==> src/rtl/step_generator_pkg.sv <==
// Shared definitions for step_generator: FSM states, step direction and ramp factors.
package step_generator_pkg;

   typedef enum logic [1:0] {
      IDLE = 2'd0,
      RUN  = 2'd1,
      DONE = 2'd2
   } state_t;

   localparam logic DIR_UP   = 1'b1;
   localparam logic DIR_DOWN = 1'b0;

   localparam logic [2:0] RAMP_X4 = 3'd4;
   localparam logic [2:0] RAMP_X2 = 3'd2;
   localparam logic [2:0] RAMP_X1 = 3'd1;

   function automatic logic [2:0] ramp_max(input logic [2:0] a, input logic [2:0] b);
      return (a > b) ? a : b;
   endfunction

endpackage

==> src/rtl/step_generator_divider.sv <==
// step_divider: interval counter; o_tc is high in the cycle the count reaches the interval-1 value.
module step_divider #(
   parameter int WIDTH = 18
) (
   input  logic             clk,
   input  logic             i_reset,
   input  logic             i_clear,
   input  logic             i_enable,
   input  logic [WIDTH-1:0] i_interval_m1,
   output logic             o_tc
);

   logic [WIDTH-1:0] r_count;

   assign o_tc = i_enable && (r_count == i_interval_m1);

   always_ff @(posedge clk) begin
      if (i_reset || i_clear) begin
         r_count <= '0;
      end else if (o_tc) begin
         r_count <= '0;
      end else if (i_enable) begin
         r_count <= r_count + WIDTH'(1);
      end
   end

endmodule

==> src/rtl/step_generator.sv <==
// step_generator: emits up/down step pulses toward a clamped target at a programmable rate.
// Optional trapezoidal ramp when STEP_GENERATOR_RAMP_EN is defined.
module step_generator
   import step_generator_pkg::*;
#(
   parameter int RESOLUTION    = 64,
   parameter int DIVIDER_WIDTH = 16
) (
   input  logic                         clk,
   input  logic                         reset,
   input  logic signed [RESOLUTION-1:0] target,
   input  logic signed [RESOLUTION-1:0] position_max,
   input  logic signed [RESOLUTION-1:0] position_min,
   input  logic [DIVIDER_WIDTH-1:0]     rate,
   input  logic                         load,
   input  logic                         abort,
   output logic                         signal,
   output logic                         nsignal,
   output logic signed [RESOLUTION-1:0] position,
   output logic                         busy,
   output logic                         done,
   output logic                         clipped
);

   localparam int CW = DIVIDER_WIDTH + 2;
   localparam logic [RESOLUTION-1:0] POS_ONE = RESOLUTION'(1);

   state_t r_state, w_state_next;

   logic signed [RESOLUTION-1:0] r_position, r_tgt, w_tgt_eff;
   logic [DIVIDER_WIDTH-1:0]     r_rate;
   logic                         r_clipped, r_start, r_signal, r_nsignal;
   logic                         w_clip, w_accept, w_tick, w_dir, w_at_tgt, w_div_en, w_div_clr;
   logic [CW-1:0]                w_interval_m1;

   // Load is taken in IDLE or in the DONE cycle; abort always wins over load.
   assign w_accept = load && !abort && !r_start && (r_state != RUN);
   assign w_at_tgt = (r_position == r_tgt);
   assign w_dir    = (r_tgt > r_position) ? DIR_UP : DIR_DOWN;
   assign w_div_en = (r_state == RUN) && !w_at_tgt;
   assign w_div_clr = abort || (r_state != RUN);

   always_comb begin
      w_tgt_eff = target;
      if (target < position_min) w_tgt_eff = position_min;
      if (target > position_max) w_tgt_eff = position_max;
      w_clip = (w_tgt_eff != target);
      if (position_min > position_max) begin
         w_tgt_eff = r_position;
         w_clip    = 1'b1;
      end
   end

`ifdef STEP_GENERATOR_RAMP_EN
   logic [1:0]            r_pulse_idx;
   logic [2:0]            w_start_f, w_stop_f, w_factor;
   logic [RESOLUTION-1:0] w_dist;
   logic [CW-1:0]         w_rate_p1, w_interval;

   assign w_rate_p1 = CW'(r_rate) + CW'(1);
   assign w_dist    = (w_dir == DIR_UP) ? (r_tgt - r_position) : (r_position - r_tgt);

   always_comb begin
      w_start_f = RAMP_X1;
      if (r_pulse_idx == 2'd0)      w_start_f = RAMP_X4;
      else if (r_pulse_idx == 2'd1) w_start_f = RAMP_X2;
      w_stop_f = RAMP_X1;
      if (w_dist == POS_ONE)                w_stop_f = RAMP_X4;
      else if (w_dist == RESOLUTION'(2))    w_stop_f = RAMP_X2;
      w_factor   = ramp_max(w_start_f, w_stop_f);
      w_interval = w_rate_p1;
      if (w_factor == RAMP_X4)      w_interval = w_rate_p1 << 2;
      else if (w_factor == RAMP_X2) w_interval = w_rate_p1 << 1;
   end

   assign w_interval_m1 = w_interval - CW'(1);

   // Pulse index only needs to distinguish the first, second and later pulses.
   always_ff @(posedge clk) begin
      if (reset || w_accept) begin
         r_pulse_idx <= 2'd0;
      end else if (w_tick && (r_pulse_idx != 2'd2)) begin
         r_pulse_idx <= r_pulse_idx + 2'd1;
      end
   end
`else
   assign w_interval_m1 = CW'(r_rate);
`endif

   step_divider #(
      .WIDTH(CW)
   ) u_divider (
      .clk          (clk),
      .i_reset      (reset),
      .i_clear      (w_div_clr),
      .i_enable     (w_div_en),
      .i_interval_m1(w_interval_m1),
      .o_tc         (w_tick)
   );

   always_ff @(posedge clk) begin
      if (reset) r_state <= IDLE;
      else       r_state <= w_state_next;
   end

   // RUN leaves once the final pulse is visible, so done follows the last pulse by one cycle.
   always_comb begin
      w_state_next = r_state;
      case (r_state)
         IDLE:    if (r_start) w_state_next = w_at_tgt ? DONE : RUN;
         RUN:     if (w_at_tgt) w_state_next = DONE;
         DONE:    w_state_next = IDLE;
         default: w_state_next = IDLE;
      endcase
      if (abort) w_state_next = IDLE;
   end

   always_ff @(posedge clk) begin
      if (reset) begin
         r_tgt     <= '0;
         r_rate    <= '0;
         r_clipped <= 1'b0;
         r_start   <= 1'b0;
      end else begin
         r_start <= w_accept;
         if (w_accept) begin
            r_tgt     <= w_tgt_eff;
            r_rate    <= rate;
            r_clipped <= w_clip;
         end
      end
   end

   // A tick on the abort edge still emits its pulse and is counted.
   always_ff @(posedge clk) begin
      if (reset) begin
         r_signal   <= 1'b0;
         r_nsignal  <= 1'b0;
         r_position <= '0;
      end else begin
         r_signal  <= w_tick && (w_dir == DIR_UP);
         r_nsignal <= w_tick && (w_dir == DIR_DOWN);
         if (w_tick) begin
            r_position <= (w_dir == DIR_UP) ? r_position + POS_ONE : r_position - POS_ONE;
         end
      end
   end

   assign signal   = r_signal;
   assign nsignal  = r_nsignal;
   assign position = r_position;
   assign busy     = (r_state == RUN);
   assign done     = (r_state == DONE);
   assign clipped  = r_clipped;

endmodule
==> config.mk <==
export PLATFORM = asap7
export DESIGN_NAME = step_generator
export DESIGN_NICKNAME = d
export VERILOG_FILES = /design/src/rtl/step_generator_pkg.sv /design/src/rtl/step_generator_divider.sv /design/src/rtl/step_generator.sv
export SDC_FILE = /design/constraint.sdc
export NUM_CORES = 1
export LEC_CHECK = 0
export BUFFER_PORTS_ARGS = -buffer_cell BUFx3_ASAP7_75t_R
export CORE_ASPECT_RATIO = 0.7
export CORE_UTILIZATION = 50
export CORNER = BC
export DETAILED_ROUTE_END_ITERATION = 10
export PLACE_DENSITY = 0.75
export SLEW_MARGIN = 20
export SYNTH_ARGS = -nofsm -noshare
export SYNTH_HDL_FRONTEND = slang
export SYNTH_SLANG_ARGS = --single-unit
==> constraint.sdc <==
# times in ps, capacitances in fF
create_clock -name clk -period 1390 [get_ports clk]
set_input_delay 417 -clock clk [delete_from_list [all_inputs] [get_ports clk]]
set_output_delay 417 -clock clk [all_outputs]
set_load 1 [all_outputs]
==> flow_metrics.env, run 1 <==
export IMPL_outcome="completed"
export IMPL_drv_slew=0
export IMPL_num_rows=78
export IMPL_syn_area_um2=327.0
export IMPL_reg2reg_slack_ps=694
export IMPL_drc=0
export IMPL_cts_setup_buffers=0
export IMPL_fp_dieW_um=32.57
export IMPL_drtIter0Drc=1102
export IMPL_power_leakage_uw=0.2354
export IMPL_p_per_area_mw_per_mm2=2363
export IMPL_seq_area_frac_synth_pct=14.98
export IMPL_post_drt_wl_per_cell_um=3.559
export IMPL_place_hpwl_um=8807
export IMPL_synth_distinct_cells=49
export IMPL_numCtsBuffers=17
export IMPL_fin_crit_ps=921.3
export IMPL_layout_commonest_cell="INVx1"
export IMPL_fin_crit_sh_pct=66.28
export IMPL_finalSetupViolCount=0
export IMPL_cts_hold_buffers_added=0
export IMPL_crit_required_ps=1445
export IMPL_start_util_pct=50.90
export IMPL_ir_drop_mv=1.779
export IMPL_synth_seq_cells=168
export IMPL_grt_usage_pct=16.76
export IMPL_path_class="input port to register"
export IMPL_grt_max_degree=127
export IMPL_core_area_um2=642.5
export IMPL_clock_sinks=168
export IMPL_max_cap_violations=0
export IMPL_critPathArrivalTime_ps=976
export IMPL_clk_latency_ps=66
export IMPL_fin_skew_ps=8.757
export IMPL_ctsResizeCount=0
export IMPL_grt_remaining_overflow=0
export IMPL_holdWs_ps=44.93
export IMPL_wl_m2_um=3555
export IMPL_antenna_cells=0
export IMPL_io_pins=281
export IMPL_cts_clk_slew_worst_paths_ps=11
export IMPL_grt_pass1_wl_um=16060
export IMPL_place_congestion=0.7401
export IMPL_dr_wl_m4_um=2511
export IMPL_min_path_cells=1
export IMPL_hold_viol=0
export IMPL_syn_nets=3073
export IMPL_cts_tree="done"
export IMPL_preCtsSetupSlack_ps=436.6
export IMPL_syn_inst=2860
export IMPL_dieArea_um2=762.0
export IMPL_reg2reg_depth=19
export IMPL_avgViaCountPerCell=9.942
export IMPL_area_growth_pct=7.370
export IMPL_htreeDepth=4
export IMPL_firstDrtPassIters=4
export IMPL_clock_path_buffers=2
export IMPL_drtAntennaViolNets=0
export IMPL_slew_headroom_pct=8.868
export IMPL_wl_um=11270
export IMPL_rsz0062_at_grt="false"
export IMPL_layout_setup_ws_ps=468.7
export IMPL_dr_wl_m3_um=4805
export IMPL_vias=31476
export IMPL_ys_warn_count=1
export IMPL_final_cell_mix="315 x INVx1, 291 x BUFx3, 227 x NAND2x1"
export IMPL_syn_avg_cell_area_um2=0.1143
export IMPL_worstSetupEndpointType="register"
export IMPL_die_h_um=23.40
export IMPL_top_layer_used="M7"
export IMPL_clockRootBuffer="BUFx8"
export IMPL_hold_class="register to register"
export IMPL_drive_gt1_share_pct=39.60
export IMPL_tns_ps=0
export IMPL_grt_pass1_vias=26187
export IMPL_start_kind="input port"
export IMPL_max_freq_ghz=1.085
export IMPL_layout_nets=3170
export IMPL_worstPathMaxFanout=48
export IMPL_io_buffers=280
export IMPL_tightestPinTransition_ps=291.6
-- final cells by class --
class	instances	area (um^2)
Fill cell	3309	291.4
Clock inverter	13	3.718
Inverter	326	14.48
Clock buffer	19	5.861
Timing Repair Buffer	293	25.75
Multi-Input combinational cell	2151	246.6
Tap cell	196	5.715
Sequential cell	168	48.99
-- stage by stage --
stage / area [um^2] / cells / utilization, % / power (uW)
after floorplan: 327.0 / 2860 / - / 527.9
after global placement: 341.6 / 3134 / 53.16 / 583.4
after detailed placement: 341.6 / 3134 / 53.16 / 587.1
after CTS: 351.1 / 3166 / 54.65 / 816.2
after global routing: 351.1 / 3166 / 54.65 / 841.0
final: 351.1 / 3166 / 54.65 / 829.8
-- worst max-delay path: stages --
cell	delay, ps
BUFx3	17
XNOR2x2	24
OA211x2	22
AND5x1	30
AND4x1	31
AND5x1	34
AO32x1	22
OA31x2	60
NAND2x1	57
BUFx3	42
AND2x2	56
AO221x1	31
AO22x1	25
AO221x1	25
OR4x1	29
OA31x2	17
-- path summary, 6_finish.rpt --
kind,endpoint,start
worst max-delay path,clipped,target[31]
worst min-delay path,r_tgt[61],r_tgt[61]
worst max register to register,position[50],position[54]
worst min register to register,r_tgt[61],r_tgt[61]
-- synthesized netlist by cell type (all sizes together) --
cell | count | area (um^2)
OR5 | 46 | 5.365
OA22 | 8 | 1.166
AOI211 | 47 | 8.223
XOR2 | 46 | 7.377
NAND2 | 228 | 19.95
MAJ | 44 | 5.774
AND5 | 22 | 3.091
AOI221 | 5 | 1.021
NAND3 | 11 | 1.764
OR2 | 49 | 4.287
AO211 | 5 | 1.166
OA211 | 208 | 24.26
OR4 | 60 | 6.124
XNOR2 | 170 | 27.35
AND2 | 183 | 16.01
AO31 | 9 | 2.100
AO32 | 13 | 1.516
OA31 | 5 | 1.094
AO222 | 12 | 2.100
NOR3 | 11 | 1.764
AO22 | 99 | 13.02
OAI22 | 15 | 2.187
OA21 | 90 | 9.185
FA | 1 | 0.2041
AO21 | 167 | 14.62
NOR2 | 47 | 4.112
AOI22 | 66 | 9.623
BUF | 215 | 17.04
AO221 | 66 | 9.623
AND4 | 94 | 9.594
AND3 | 105 | 9.200
DFFHQN | 168 | 48.99
AOI21 | 81 | 9.448
OA222 | 7 | 1.225
OA33 | 1 | 0.1458
INV | 326 | 14.45
OAI21 | 51 | 5.949
OR3 | 79 | 6.911
-- routing by layer --
metal  global-route usage [%]  vias up
M7                    0.09475        -
M6                          0        4
M5                      2.621       42
M4                      11.59      512
M3                      30.13     3772
M2                      38.09    16505
M1                          -    10641
-- cells by family after synthesis --
logic type | after synthesis | share of synthesized area, %
buf+inv | 541 | 9.630
fa+ha+maj | 45 | 1.828
compound gates | 955 | 35.98
flops | 168 | 14.98
simple gates | 935 | 26.96
xor+xnor | 216 | 10.62
-- sequential cells by signal, indices dropped and copies added (netlist names) --
name               cells
r_tgt                 64
clipped                1
r_state                2
nsignal                1
r_start                1
u_divider.r_count     18
signal                 1
r_rate                16
position              64
-- report_power, final --
| group | switching (uW) | total [uW] | internal, uW |
|---|---|---|---|
| clock | 102 | 234 | 131 |
| combinational | 215 | 396 | 182 |
| sequential | 8.37 | 200 | 192 |
| total | 325 | 830 | 504 |
Note: power is estimated with default switching activity, not from simulation.
==> inputs of run 2 (changes only) <==
- ABC_AREA: not set -> 1
- PLACE_DENSITY: 0.75 -> 0.77
- clock period: 1390 -> 790 ps (I/O delays scaled with it)
==> run 2 against run 1 <==
Compared with the run above:
- critical path depth grew 9
- global-route usage shrank 2.7 points
- critical endpoint unchanged
- utilization shrank 0.79 points
- sequential power grew 76%
- hold slack gained 2.2 ps
- total power grew 140%
==> flow_metrics.env, run 2 <==
export IMPL_clockRootBuffer="BUFx8"
export IMPL_fin_crit_sh_pct=76.16
export IMPL_slew_headroom_pct=31.37
export IMPL_ir_drop_mv=1.958
export IMPL_p_per_area_mw_per_mm2=4502
export IMPL_drv_slew=0
export IMPL_grt_remaining_overflow=0
export IMPL_grt_pass1_vias=30288
export IMPL_final_cell_mix="652 x NOR2x1, 614 x NAND2x1, 534 x INVx1"
export IMPL_numCtsBuffers=17
export IMPL_dr_wl_m4_um=1803
export IMPL_cts_hold_buffers_added=0
export IMPL_synth_top_area_share_pct=13.84
export IMPL_antenna_cells=0
export IMPL_synth_main_ff_cell="DFFHQNx1"
export IMPL_cts_setup_buffers=0
export IMPL_synth_seq_cells=168
export IMPL_rsz0062_at_grt="false"
export IMPL_syn_nets=4239
export IMPL_max_stage_delay_ps=55
export IMPL_grt_max_degree=66
export IMPL_worstSetupEndpointType="register"
export IMPL_fp_dieW_um=36.34
export IMPL_outcome="completed"
export IMPL_io_pins=281
export IMPL_grt_usage_pct=14.06
export IMPL_hold_viol=0
export IMPL_worstPathMaxFanout=22
export IMPL_synth_area_leaders="NOR2x1 14%, NAND2x1 13%, DFFHQNx1 12%"
export IMPL_synth_distinct_cells=43
export IMPL_clock_sinks=168
export IMPL_critPathArrivalTime_ps=651
export IMPL_power_leakage_uw=0.2952
export IMPL_drtIter0Drc=534
export IMPL_max_freq_ghz=1.662
export IMPL_finalSetupViolCount=0
export IMPL_avgViaCountPerCell=7.879
export IMPL_drtAntennaViolNets=0
export IMPL_clock_path_buffers=2
export IMPL_synth_most_common_cell="NOR2x1"
export IMPL_wl_m2_um=4291
export IMPL_start_kind="input port"
export IMPL_place_hpwl_um=9493
export IMPL_drc=0
export IMPL_tns_ps=0
export IMPL_path_class="input port to register"
export IMPL_synth_largest_area_cell="NOR2x1"
export IMPL_start_util_pct=50.65
export IMPL_drive_gt1_share_pct=21.72
export IMPL_dr_wl_m3_um=4811
export IMPL_tightestPinTransition_ps=219.6
export IMPL_post_drt_wl_per_cell_um=2.569
export IMPL_crit_top_cell="NAND2x1"
export IMPL_hold_class="register to register"
export IMPL_clk_latency_ps=64
export IMPL_core_area_um2=814.7
export IMPL_fin_skew_ps=8.447
export IMPL_cts_clk_slew_worst_paths_ps=11
export IMPL_grt_pass1_wl_um=16690
export IMPL_layout_cells_non_filler=4384
export IMPL_vias=34540
export IMPL_cpMaxStageDelayCell="AOI21x1"
export IMPL_ys_warn_count=1
export IMPL_ys_top_cells_by_count="653 x NOR2x1, 615 x NAND2x1, 535 x INVx1"
export IMPL_area_growth_pct=6.313
export IMPL_crit_required_ps=839
export IMPL_placed_cells=4352
export IMPL_reg2reg_depth=22
export IMPL_layout_nets=4363
export IMPL_place_congestion=0.6432
export IMPL_syn_avg_cell_area_um2=0.1025
export IMPL_fin_crit_ps=601.6
export IMPL_p_total_uw=1975
export IMPL_die_h_um=26.04
export IMPL_ys_async_sr_fraction_pct=0
export IMPL_num_rows=88
export IMPL_syn_area_um2=412.7
export IMPL_seq_area_frac_synth_pct=11.87
export IMPL_min_path_cells=2
export IMPL_syn_inst=4026
export IMPL_ctsResizeCount=0
export IMPL_layout_commonest_cell="NOR2x1"
export IMPL_io_buffers=280
export IMPL_htreeDepth=4
export IMPL_max_cap_violations=0
export IMPL_wl_um=11260
export IMPL_cts_tree="done"
export IMPL_dieArea_um2=946.1
export IMPL_firstDrtPassIters=4
-- run 2: power breakdown --
part           leakage (uW)  switching (uW)  internal [uW]
clock               0.00673             165            218
combinational         0.261             757            484
sequential           0.0276            14.3            337
total                 0.295             936           1040
-- run 2: area by class of cell --
class | count | area [um^2]
fill | 4406 | 376.0
multi-input combinational | 3089 | 322.6
sequential | 168 | 48.99
timing repair buffer | 310 | 27.59
inverter | 564 | 25.17
tap | 221 | 6.444
clock buffer | 20 | 5.686
clock inverter | 12 | 2.333
-- run 2: cells by family after synthesis --
kind of cell	synth area share [%]
adders and majority gates	1.162
buffers and inverters	10.00
xor gates and xnor gates	10.28
and+or+nand+nor	34.79
AOI/OAI and AO/OA	31.89
DFF	11.87
-- run 2: worst max-delay path, delay by kind of cell --
kind                   cells  cell delay (ps)
and+or+nand+nor           13              174
buffers and inverters      7              111
AOI/OAI and AO/OA          5              103
-- run 2: path summary, 6_finish.rpt --
check,to,slack [ps],startpoint
setup / recovery,clipped,188,target[57]
hold / removal,r_tgt[2],47,r_tgt[2]
setup reg to reg,position[50],201,position[55]
hold reg to reg,r_tgt[2],47,r_tgt[2]
-- run 2: layer usage --
layer | vias up | global-route usage [%]
M4 | 254 | 5.649
M3 | 2760 | 24.95
M7 | - | 0
M2 | 18390 | 35.27
M6 | 0 | 0
M1 | 13134 | -
M5 | 2 | 3.057
-- run 2: through the flow --
stage	worst slack (ps)	cell area, um^2	util [%]	hold WS (ps)
finish	188.4	438.8	53.85	47.14
global route	182.2	438.8	53.85	49.49
CTS	204.2	438.8	53.85	47.31
detailed placement	138.7	430.7	52.87	46.90
global placement	143.2	430.7	52.87	45.30
floorplan	202.2	412.7	-	44.08
